## config.mk

```make
export PLATFORM = asap7
export DESIGN_NAME = stage_1
export DESIGN_NICKNAME = d
export VERILOG_FILES = /design/src/rtl/stage_1.sv
export SDC_FILE = /design/constraint.sdc
export NUM_CORES = 2
export LEC_CHECK = 0
export ABC_AREA = 0
export BUFFER_PORTS_ARGS = -buffer_cell BUFx2_ASAP7_75t_R
export CAP_MARGIN = 20
export CORE_ASPECT_RATIO = 1.5
export CORE_MARGIN = 2
export CORE_UTILIZATION = 60
export CORNER = WC
export DETAILED_ROUTE_END_ITERATION = 12
export GPL_TIMING_DRIVEN = 0
export PLACE_DENSITY = 0.84
export SETUP_SLACK_MARGIN = 15.0
export SLEW_MARGIN = 15
export SYNTH_ARGS = -nofsm -noshare
export SYNTH_HDL_FRONTEND = slang
export SYNTH_SLANG_ARGS = --single-unit
```

## constraint.sdc

```tcl
# times in ps, capacitances in fF
create_clock -name Clk -period 895 [get_ports Clk]
set_input_delay 134.25 -clock Clk [delete_from_list [all_inputs] [get_ports Clk]]
set_output_delay 134.25 -clock Clk [all_outputs]
set_load 1 [all_outputs]
```

## src/rtl/stage_1.sv

```systemverilog
// Instruction fetch stage: PC register, small writable instruction memory,
// and the IF/ID pipeline register with the register-file read-enable decode.
module stage_1 #(
    parameter logic [31:0] RESET_PC   = 32'h0000_0000,
    parameter int          IMEM_DEPTH = 64
) (
    input  logic                          Clk,
    input  logic                          Reset,
    input  logic                          Stall_IF,
    input  logic                          Flush_IF,
    input  logic                          Branch_Taken,
    input  logic [31:0]                   Branch_Target,
    input  logic                          Imem_We,
    input  logic [$clog2(IMEM_DEPTH)-1:0] Imem_Addr,
    input  logic [31:0]                   Imem_Wdata,
    output logic [31:0]                   PC_IF,
    output logic [31:0]                   PC_ID,
    output logic [31:0]                   IR,
    output logic [4:0]                    rs1_ID,
    output logic [4:0]                    rs2_ID,
    output logic [4:0]                    rd_ID,
    output logic [2:0]                    Func3_ID,
    output logic                          Read_Enable_1,
    output logic                          Read_Enable_2,
    output logic                          Valid_ID,
    output logic                          Misaligned_IF
);

    localparam int          ADDR_W = $clog2(IMEM_DEPTH);
    localparam logic [31:0] NOP_IR = 32'h0000_0013;

    localparam logic [6:0] OP_LUI    = 7'b0110111;
    localparam logic [6:0] OP_AUIPC  = 7'b0010111;
    localparam logic [6:0] OP_JAL    = 7'b1101111;
    localparam logic [6:0] OP_REG    = 7'b0110011;
    localparam logic [6:0] OP_STORE  = 7'b0100011;
    localparam logic [6:0] OP_BRANCH = 7'b1100011;

    logic [31:0]       imem [IMEM_DEPTH];
    logic [ADDR_W-1:0] fetch_index;
    logic [31:0]       fetch_word;
    logic [6:0]        opcode;

    // Upper PC bits are ignored so fetch addresses wrap around the memory.
    assign fetch_index = PC_IF[ADDR_W+1:2];
    assign fetch_word  = imem[fetch_index];
    assign opcode      = IR[6:0];

    // Instruction memory write port; left alone by Reset so a program can be
    // loaded while the pipeline is held in reset.
    always_ff @(posedge Clk) begin
        if (Imem_We) begin
            imem[Imem_Addr] <= Imem_Wdata;
        end
    end

    // Fetch PC: a redirect wins over a stall, otherwise advance by one word.
    always_ff @(posedge Clk) begin
        if (Reset) begin
            PC_IF         <= RESET_PC;
            Misaligned_IF <= 1'b0;
        end else begin
            Misaligned_IF <= Branch_Taken && (Branch_Target[1:0] != 2'b00);
            if (Branch_Taken) begin
                PC_IF <= {Branch_Target[31:2], 2'b00};
            end else if (!Stall_IF) begin
                PC_IF <= PC_IF + 32'd4;
            end
        end
    end

    // IF/ID register: a redirect or flush squashes the slot even when stalled.
    always_ff @(posedge Clk) begin
        if (Reset || Branch_Taken || Flush_IF) begin
            IR       <= NOP_IR;
            PC_ID    <= 32'd0;
            Valid_ID <= 1'b0;
        end else if (!Stall_IF) begin
            IR       <= fetch_word;
            PC_ID    <= PC_IF;
            Valid_ID <= 1'b1;
        end
    end

    // Field slices and register-file read enables decoded from the held IR.
    always_comb begin
        rs1_ID        = IR[19:15];
        rs2_ID        = IR[24:20];
        rd_ID         = IR[11:7];
        Func3_ID      = IR[14:12];
        Read_Enable_1 = 1'b0;
        Read_Enable_2 = 1'b0;
        if (Valid_ID) begin
            Read_Enable_1 = !(opcode == OP_LUI || opcode == OP_AUIPC || opcode == OP_JAL);
            Read_Enable_2 = (opcode == OP_REG || opcode == OP_STORE || opcode == OP_BRANCH);
        end
    end

endmodule
```

## asap7_excerpts/config.mk

```make
# From asap7/config.mk (excerpt)
# The design's config.mk overrides what is set with ?=.
export DONT_USE_CELLS          = *x1p*_ASAP7* *xp*_ASAP7*
export DONT_USE_CELLS          += SDF* ICG*
export IO_PLACER_H             ?= M4
export IO_PLACER_V             ?= M5
export MIN_ROUTING_LAYER       ?= M2
export MIN_CLK_ROUTING_LAYER   ?= M4
export MAX_ROUTING_LAYER       ?= M7
```

## asap7_excerpts/tech.lef

```lef
# From asap7/lef/asap7_tech_1x_201209.lef (excerpt)
LAYER M1
  TYPE ROUTING ;
  DIRECTION VERTICAL ;
  PITCH 0.036 ;
  WIDTH 0.018 ;
END M1
LAYER M2
  TYPE ROUTING ;
  DIRECTION HORIZONTAL ;
  WIDTH 0.018 ;
  PITCH 0.045 0.036 ;
END M2
LAYER M3
  TYPE ROUTING ;
  DIRECTION VERTICAL ;
  PITCH 0.036 ;
  WIDTH 0.018 ;
END M3
LAYER M4
  TYPE ROUTING ;
  DIRECTION HORIZONTAL ;
  PITCH 0.048 ;
  WIDTH 0.024 ;
END M4
LAYER M5
  TYPE ROUTING ;
  DIRECTION VERTICAL ;
  PITCH 0.048 ;
  WIDTH 0.024 ;
END M5
LAYER M6
  TYPE ROUTING ;
  DIRECTION HORIZONTAL ;
  PITCH 0.064 ;
  WIDTH 0.032 ;
END M6
LAYER M7
  TYPE ROUTING ;
  DIRECTION VERTICAL ;
  PITCH 0.064 ;
  WIDTH 0.032 ;
  TYPE ROUTING ;
  DIRECTION VERTICAL ;
END M7
# From asap7/lef/asap7sc7p5t_28_R_1x_220121a.lef (excerpt)
SITE asap7sc7p5t
  CLASS CORE ;
  SIZE 0.054 BY 0.270 ;
END asap7sc7p5t
```

## asap7_excerpts/setRC.tcl

```tcl
# From asap7/setRC.tcl (excerpt)
# kohm/um and fF/um, for estimates until the routed wires are extracted.
set_layer_rc -layer M2 -resistance 4.62311E-02 -capacitance 1.84542E-01
set_layer_rc -layer M3 -resistance 3.63251E-02 -capacitance 1.53955E-01
set_layer_rc -layer M4 -resistance 2.03083E-02 -capacitance 1.89434E-01
set_layer_rc -layer M5 -resistance 1.93005E-02 -capacitance 1.71593E-01
set_layer_rc -layer M6 -resistance 1.18619E-02 -capacitance 1.76146E-01
set_layer_rc -layer M7 -resistance 1.25311E-02 -capacitance 1.47030E-01
set_wire_rc -signal -resistance 3.23151E-02 -capacitance 1.73323E-01
set_wire_rc -clock -resistance 5.13971E-02 -capacitance 1.44549E-01
```

## asap7_excerpts/cells.lib

```liberty
/* Excerpt of the cell library that the flow read, with its values unchanged. It holds, for a
   selection of cell families, the type with the most instances after synthesis. It also covers part
   of the worst setup path after synthesis. Delay tables are given for some arcs of that path, cut
   to the rows and columns near its slews and loads. Where several tables fit an arc's edges, the
   slowest sets its delay; tables that set no delay on this path are left out. The other tables are
   samples, cut to their first index points. Units and nominal conditions, the same in each file,
   are given once. Everything else is left out. */
/* asap7/lib/NLDM/asap7sc7p5t_AO_RVT_SS_nldm_211120.lib.gz */
library (asap7sc7p5t_AO_RVT_SS_nldm_211120) {
  delay_model : table_lookup;
  capacitive_load_unit (1,ff);
  leakage_power_unit : "1pW";
  time_unit : "1ps";
  voltage_unit : "1V";
  nom_temperature : 100;
  nom_voltage : 0.63;
  operating_conditions (PVT_0P63V_100C) {
    process : 1;
    temperature : 100;
    voltage : 0.63;
  }
  power_lut_template (power_template_7x7_x1) {
    variable_1 : input_transition_time;
    variable_2 : total_output_net_capacitance;
  }
  cell (AO21x1_ASAP7_75t_R) {
    area : 0.08748;
    leakage_power () {
      value : 1595.57;
    }
    pin (Y) {
      direction : output;
      function : "(A1 * A2) + (B)";
      internal_power () {
        related_pin : "B";
        when : "(!A1 * !A2)";
        rise_power (power_template_7x7_x1) {
          index_1 ("5, 10");
          index_2 ("0.72, 1.44");
          values ( \
            "0.0825674, 0.085276", \
            "0.0801757, 0.0829891" \
          );
        }
      }
    }
    pin (A1) {
      direction : input;
      capacitance : 0.514506;
    }
    pin (A2) {
      direction : input;
      capacitance : 0.528252;
    }
    pin (B) {
      direction : input;
      capacitance : 0.529141;
    }
  }
}
/* asap7/lib/NLDM/asap7sc7p5t_INVBUF_RVT_SS_nldm_220122.lib.gz */
library (asap7sc7p5t_INVBUF_RVT_SS_nldm_211120) {
  lu_table_template (delay_template_7x7_x1) {
    variable_1 : input_net_transition;
    variable_2 : total_output_net_capacitance;
  }
  cell (BUFx6f_ASAP7_75t_R) {
    area : 0.1458;
    pin (Y) {
      direction : output;
      function : "A";
      timing () {
        related_pin : "A";
        timing_sense : positive_unate;
        timing_type : combinational;
        cell_fall (delay_template_7x7_x1) {
          index_1 ("5, 10, 20, 40");
          index_2 ("2.88, 5.76");
          values ( \
            "23.4347, 26.8166", \
            "25.3251, 28.6431", \
            "28.8082, 32.1925", \
            "35.6888, 39.0962" \
          );
        }
      }
    }
    pin (A) {
      direction : input;
      capacitance : 1.11924;
    }
  }
}
/* asap7/lib/NLDM/asap7sc7p5t_SEQ_RVT_SS_nldm_220123.lib */
library (asap7sc7p5t_SEQ_RVT_SS_nldm_220123) {
  lu_table_template (delay_template_7x7) {
    variable_1 : input_net_transition;
    variable_2 : total_output_net_capacitance;
  }
  power_lut_template (passive_power_template_7x1) {
    variable_1 : input_transition_time;
  }
  cell (DFFHQNx1_ASAP7_75t_R) {
    area : 0.2916;
    leakage_power () {
      value : 3148.24;
    }
    pin (QN) {
      direction : output;
      function : "IQN";
      timing () {
        related_pin : "CLK";
        timing_sense : non_unate;
        timing_type : rising_edge;
        cell_fall (delay_template_7x7) {
          index_1 ("5, 10");
          index_2 ("0.72, 1.44");
          values ( \
            "68.9433, 77.2515", \
            "70.7562, 79.0601" \
          );
        }
      }
    }
    pin (CLK) {
      direction : input;
      capacitance : 0.446638;
      internal_power () {
        when : "(!D * !QN)";
        fall_power (passive_power_template_7x1) {
          index_1 ("5, 10, 20");
          values ( \
            "0.451302, 0.449199, 0.445102" \
          );
        }
      }
    }
    pin (D) {
      direction : input;
      capacitance : 0.524726;
    }
    ff (IQN,IQNN) {
      clocked_on : "CLK";
      next_state : "!D";
    }
  }
}
/* asap7/lib/NLDM/asap7sc7p5t_SIMPLE_RVT_SS_nldm_211120.lib.gz */
library (asap7sc7p5t_SIMPLE_RVT_SS_nldm_211120) {
  lu_table_template (delay_template_7x7_x1) {
    variable_1 : input_net_transition;
    variable_2 : total_output_net_capacitance;
  }
  cell (NOR2x1_ASAP7_75t_R) {
    area : 0.08748;
    leakage_power () {
      value : 1352.53;
    }
    pin (Y) {
      direction : output;
      function : "(!A * !B)";
    }
    pin (A) {
      direction : input;
      capacitance : 0.940205;
    }
    pin (B) {
      direction : input;
      capacitance : 0.955654;
    }
  }
  cell (OR4x1_ASAP7_75t_R) {
    area : 0.10206;
    pin (Y) {
      direction : output;
      function : "(A) + (B) + (C) + (D)";
      timing () {
        related_pin : "B";
        timing_sense : positive_unate;
        timing_type : combinational;
        cell_fall (delay_template_7x7_x1) {
          index_1 ("10, 20, 40");
          index_2 ("1.44, 2.88, 5.76");
          values ( \
            "60.7786, 70.8689, 87.5914", \
            "62.5703, 72.6589, 89.3761", \
            "66.5584, 76.6712, 93.4106" \
          );
        }
      }
    }
    pin (A) {
      direction : input;
      capacitance : 0.553988;
    }
    pin (B) {
      direction : input;
      capacitance : 0.50988;
    }
    pin (C) {
      direction : input;
      capacitance : 0.505853;
    }
    pin (D) {
      direction : input;
      capacitance : 0.524946;
    }
  }
  cell (XNOR2x1_ASAP7_75t_R) {
    area : 0.17496;
    pin (Y) {
      direction : output;
      function : "(A * B) + (!A * !B)";
      timing () {
        related_pin : "B";
        timing_sense : positive_unate;
        timing_type : combinational;
        when : "A";
        cell_fall (delay_template_7x7_x1) {
          index_1 ("20, 40");
          index_2 ("0.72, 1.44");
          values ( \
            "31.0089, 34.7693", \
            "37.6758, 41.4012" \
          );
        }
      }
    }
    pin (A) {
      direction : input;
      capacitance : 1.3931;
    }
    pin (B) {
      direction : input;
      capacitance : 1.40192;
    }
  }
}
```

The excerpt's cells in the synthesized netlist
{"cell": "AO21x1", "n": 2297, "area_um2": 200.942}
{"cell": "DFFHQNx1", "n": 2142, "area_um2": 624.607}
{"cell": "NOR2x1", "n": 2058, "area_um2": 180.034}
{"cell": "OR4x1", "n": 8, "area_um2": 0.816}
{"cell": "XNOR2x1", "n": 2, "area_um2": 0.350}
{"cell": "BUFx6f", "n": 2, "area_um2": 0.292}
{"cell": "types not in the excerpt (29)", "n": 5128, "area_um2": 431.189}
{"cell": "total", "n": 11637, "area_um2": 1438.230}

Worst setup path after synthesis, arc by arc
No wires, ideal clock.
{"block": "synth_launch", "kind": "register -> register", "launch_clk_at_ps": 0.0}
{"cell": "DFFHQNx1", "arc": "CLK -> QN", "edge_in_out": "rise -> fall", "in_slew_ps": 0.0, "fanout": 1, "output_load_fF": 1.12, "cell_delay_ps": 71.7}
{"cell": "BUFx6f", "arc": "A -> Y", "edge_in_out": "fall -> fall", "in_slew_ps": 35.8, "fanout": 9, "output_load_fF": 5.40, "cell_delay_ps": 37.2}
{"cell": "BUFx6f", "arc": "A -> Y", "edge_in_out": "fall -> fall", "in_slew_ps": 16.9, "fanout": 10, "output_load_fF": 5.15, "cell_delay_ps": 30.4}
{"cell": "OR4x1", "arc": "B -> Y", "edge_in_out": "fall -> fall", "in_slew_ps": 16.0, "fanout": 6, "output_load_fF": 3.45, "cell_delay_ps": 75.3}
{"cell": "OR3x1", "arc": "B -> Y", "edge_in_out": "fall -> fall", "in_slew_ps": 49.9, "fanout": 2, "output_load_fF": 1.02, "cell_delay_ps": 54.1}
{"cell": "OR4x1", "arc": "C -> Y", "edge_in_out": "fall -> fall", "in_slew_ps": 22.3, "fanout": 8, "output_load_fF": 4.52, "cell_delay_ps": 85.0}
{"cell": "OR4x1", "arc": "D -> Y", "edge_in_out": "fall -> fall", "in_slew_ps": 59.8, "fanout": 7, "output_load_fF": 4.34, "cell_delay_ps": 90.6}
{"cell": "OR3x1", "arc": "B -> Y", "edge_in_out": "fall -> fall", "in_slew_ps": 58.4, "fanout": 1, "output_load_fF": 1.40, "cell_delay_ps": 58.8}
{"cell": "XNOR2x1", "arc": "B -> Y", "edge_in_out": "fall -> fall", "in_slew_ps": 26.5, "fanout": 1, "output_load_fF": 0.50, "cell_delay_ps": 32.0}
{"cell": "AO22x2", "arc": "B1 -> Y", "edge_in_out": "fall -> fall", "in_slew_ps": 18.0, "fanout": 1, "output_load_fF": 0.52, "cell_delay_ps": 39.4}
{"block": "synth_capture", "t_arrival_ps": 574.5, "required_ps": 885.7, "slack_ps": 311.2}

==> impl_summary.md <==
STA
Adding up every negative setup slack in the final design gives 0 ps. Hold timing on the final database bottoms out at a slack of 17.8 ps. The final-report setup violation count is 0. For this run, the top clock speed supported by timing is 1120 MHz. The number of hold violations in the final report is 0. Setup repair after global routing left no endpoint under its margin. In the finished design, the share of the clock period the worst path needs comes to 0.999. Clock skew on the completed layout was measured at 18.4 ps. The clock period minus worst slack is 894 ps. The slew at the pin closest to its max-slew limit is 247 ps. The total count of max-transition violations in the final report is 0. The worst max-slew margin expressed relative to the limit is 0.227.

Worst setup path
Walking the worst path, the cells encountered are BUFx6f, BUFx3, BUFx2, BUFx2, BUFx2, BUFx3, OAI21x1, AND3x1, OR5x1, OA211x2, BUFx2. The critical path is of the flip-flop to flip-flop type. For the worst flop-to-flop path, the logic depth is 11. The startpoint class of the critical path is a flip-flop.

The instance count on the critical path is 11. In this design, the largest share of critical-path delay is due to buffers and inverters. The critical path ends at IR[3].

The capturing point of the worst reg2reg path is IR[3]. Of all nets on the critical path, the largest fanout is 10. In this design, the critical path's most frequently occurring cell is BUFx2. The beginning of the critical path is PC_IF[3].

The highest-delay cell along the critical path is BUFx2. The combined buffer and inverter count along the critical path is 7. Data on the critical path is required at its endpoint by 1037 ps.

Data arrives at the worst endpoint at 1037 ps. The worst setup path is captured at a flip-flop. The largest single stage delay on the critical path is 104 ps. In this run the register-to-register setup slack is 0.6 ps. In this run the critical register-to-register path is launched from PC_IF[3].

Yosys
The mean area per synthesized cell is 0.124 µm². Summed over all instances, the cell type with the most area after synthesis is DFFHQNx1. The register area share after synthesis is 0.434. The Yosys warning count is 1. The cell area that synthesis handed to floorplanning was 1440 µm².

Ranked by total cell area, the synthesized netlist is headed by DFFHQNx1 (43%), AO21x1 (14%), NOR2x1 (13%), OA211x2 (7.5%), BUFx2 (6.0%). The top cell type's share of synthesized area is 0.434. After synthesis the netlist holds a flip-flop and latch count of 2142. The count of distinct cell types in the synthesized netlist is 35. The number of standard cells after synthesis is 11600.

Clock network
The number of buffers inserted by hold repair at cts is 0. The number of instances resized during post-cts repair is 2. For the worst-skew pair, the clock arrives at the later sink with an insertion delay of 155 ps.

The number of buffers on the longest clock path is 3. The number of H-tree levels is 3. CTS placed an instance of BUFx16f at the clock tree root. The setup fix buffers added after clock tree synthesis is 0. The number of buffers inserted during clock tree synthesis is 103. The number of sinks handled by clock tree synthesis is 2142. TritonCTS built the clock tree. Clock-pin slew was measured on the worst setup and hold paths at 26 ps.

Routing
Using the TritonRoute via totals, the vias-per-cell ratio works out to 9.11. The M2 routed wirelength after detailed routing is 11800 µm. The total via count in the routed design is 114000. The detailed-route wire length is 51800 µm.

The number of design-rule violations left by the first detailed-router iteration is 3388. The highest metal layer with signal wires is M7. Dividing the detail-routed wire length by the instance count gives 4.13 µm. After detailed routing, the number of remaining DRC violations is 0. The total iterations of the first detailed-routing run is 4.

After detailed routing, the M4 layer carries 8990 µm of wire. The count of nets left with antenna violations after detail routing is 0. The amount of wire on M3 after detailed routing is 24100 µm.

Die
Row generation in the floorplan step produced 221 rows. The floorplan step defined a die boundary enclosing 2810 µm². In this run the count of I/O pins placed on the die edge is 194. The floorplan step defined a core boundary enclosing 2380 µm². From bottom edge to top edge, the die measures 64.0 µm.

The floorplan step set the die width to 44.0 µm. For this configuration, the core starts out at a cell density of 0.604.

Pwr
In this run the power density over the cells is 4510 nW/µm². The maximum vdd drop is 2820 µV. The leakage component of the power is 17.4 µW.

Layout
Excluding fillers, the count of instances in the completed layout stands at 12500. The count of antenna diodes in the layout is 0. The area added between synthesis and finish is 6.21%. After filler insertion, the fill cell instance count of the layout stands at 11600.

Of the cells placed in the final design, the portion with a size suffix greater than 1 is 0.248. Once layout is complete, the utilization of the core stands at 0.641. The count of nets after finishing is 12000.

Status
The flow ran to the end, and the final reports show no timing, DRC or antenna violations.

GRT
The number of global-route vias before repair is 98700. In the global route stage, overall resource usage came out at 0.210. Entering global routing, the biggest net connects 29 pins. The remaining global-route overflow is 0. The first-pass GRT wire length is 69100 µm.

Flow run
The count of maximum capacitance violations is 0.

Place
Detailed placement ended at an HPWL of 39400 µm. The number of placed instances, taps included, is 12300. In this run the tool buffered the top-level ports with 156 buffer cells. The last weighted congestion value of the routability-driven placer is 0.729.

Worst hold path
The tightest min-delay check is of the input port to flip-flop type.
==> cell type report <==
class,instances,area [µm²],area share
Multi-Input combinational cell,7369,684,0.448
Sequential cell,2142,625,0.409
Buffer,1219,89.7,0.0587
Clock buffer,154,57.1,0.0374
Inverter,906,39.6,0.0260
Tap cell,553,16.1,0.0106
Timing Repair Buffer,156,11.4,0.00745
Clock inverter,38,4.53,0.00297
Tie cell,4,0.175,0.000115
==> cell usage after synthesis <==
master       n
AND2x2     305
AND3x1     162
AND4x1      11
AND5x1       1
AO21x1    2297
AO221x1      2
AO222x2      3
AO22x1       5
AO22x2       1
AO32x1       5
AO33x2      28
AOI211x1     3
AOI21x1      9
AOI22x1      8
BUFx2     1177
BUFx3       38
BUFx4f       2
BUFx6f       2
DFFHQNx1  2142
INVx1      905
INVx2        1
NAND2x1    841
NOR2x1    2058
OA211x2    922
OA21x2      87
OA33x2      32
OAI21x1    133
OR2x2       20
OR3x1      381
OR4x1        8
OR5x1       33
TIELOx1      1
XNOR2x1      2
XNOR2x2     11
XOR2x2       1
==> power breakdown <==
part	internal [µW]	switching (µW)	total, µW
combinational	877	742	1630
clock	1150	807	1960
sequential	2950	345	3300
==> cells in the final DEF, fill, tap and decap left out, types with 8 or more instances in the layout <==
| cell type | count |
|---|---|
| AOI22x1 | 8 |
| OR5x1 | 33 |
| BUFx10 | 14 |
| BUFx2 | 1342 |
| AO21x1 | 2297 |
| BUFx3 | 40 |
| AND2x2 | 305 |
| BUFx4f | 11 |
| XNOR2x2 | 11 |
| OR4x1 | 8 |
| AND3x1 | 162 |
| OR3x1 | 381 |
| OA21x2 | 87 |
| AOI21x1 | 9 |
| DFFHQNx1 | 2142 |
| BUFx24 | 119 |
| AND4x1 | 11 |
| INVx3 | 19 |
| INVx5 | 10 |
| OAI21x1 | 133 |
| OA33x2 | 32 |
| AO33x2 | 28 |
| NOR2x1 | 2058 |
| OA211x2 | 922 |
| NAND2x1 | 841 |
| OR2x2 | 20 |
| INVx1 | 905 |
==> routing by layer <==
layer / vias to the layer above / track usage
M5: 147 / 0.164
M2: 60200 / 0.358
M4: 2504 / 0.0898
M3: 12700 / 0.423
M1: 38800 / -
M7: - / 0.00134
M6: 16 / 0.000757
==> kinds of logic (layout without fill, tap and decap cells) <==
kind of cell           after synthesis  in the layout  share of synthesized area
XOR/XNOR                            14             14                    0.00158
flip-flops                        2142           2142                      0.434
AND/OR/NAND/NOR                   3820           3820                      0.233
AO/OA/AOI/OAI                     3535           3535                      0.241
buffers and inverters             2125           2473                     0.0899
other                                1              4                  0.0000304
==> worst min path at each step <==
stage / from / to / slack, ps / cells after the start
floorplan: imem[14][0] / imem[14][0] / 102 / 2
global placement: imem[46][1] / imem[46][1] / 104 / 2
detailed placement: imem[34][20] / imem[34][20] / 104 / 2
CTS: Reset / PC_IF[16] / 1 / 2
global route: Reset / PC_IF[16] / 12 / 2
finish: Reset / PC_IF[16] / 18 / 2
==> flip-flops by register name, summed over array words and instances (netlist names) <==
register       cells
Valid_ID           1
Misaligned_IF      1
PC_IF             30
imem            2048
IR                32
PC_ID             30
==> stage by stage <==
stage	area, µm²	total power [µW]	setup slack [ps]
after detailed placement	1470	4940	36.0
after global placement	1470	4910	37.3
after CTS	1530	6810	31.2
after floorplan	1440	4640	311
final	1530	6890	0.575
after global routing	1530	6980	19.4
(Power assumes the default switching activity.)
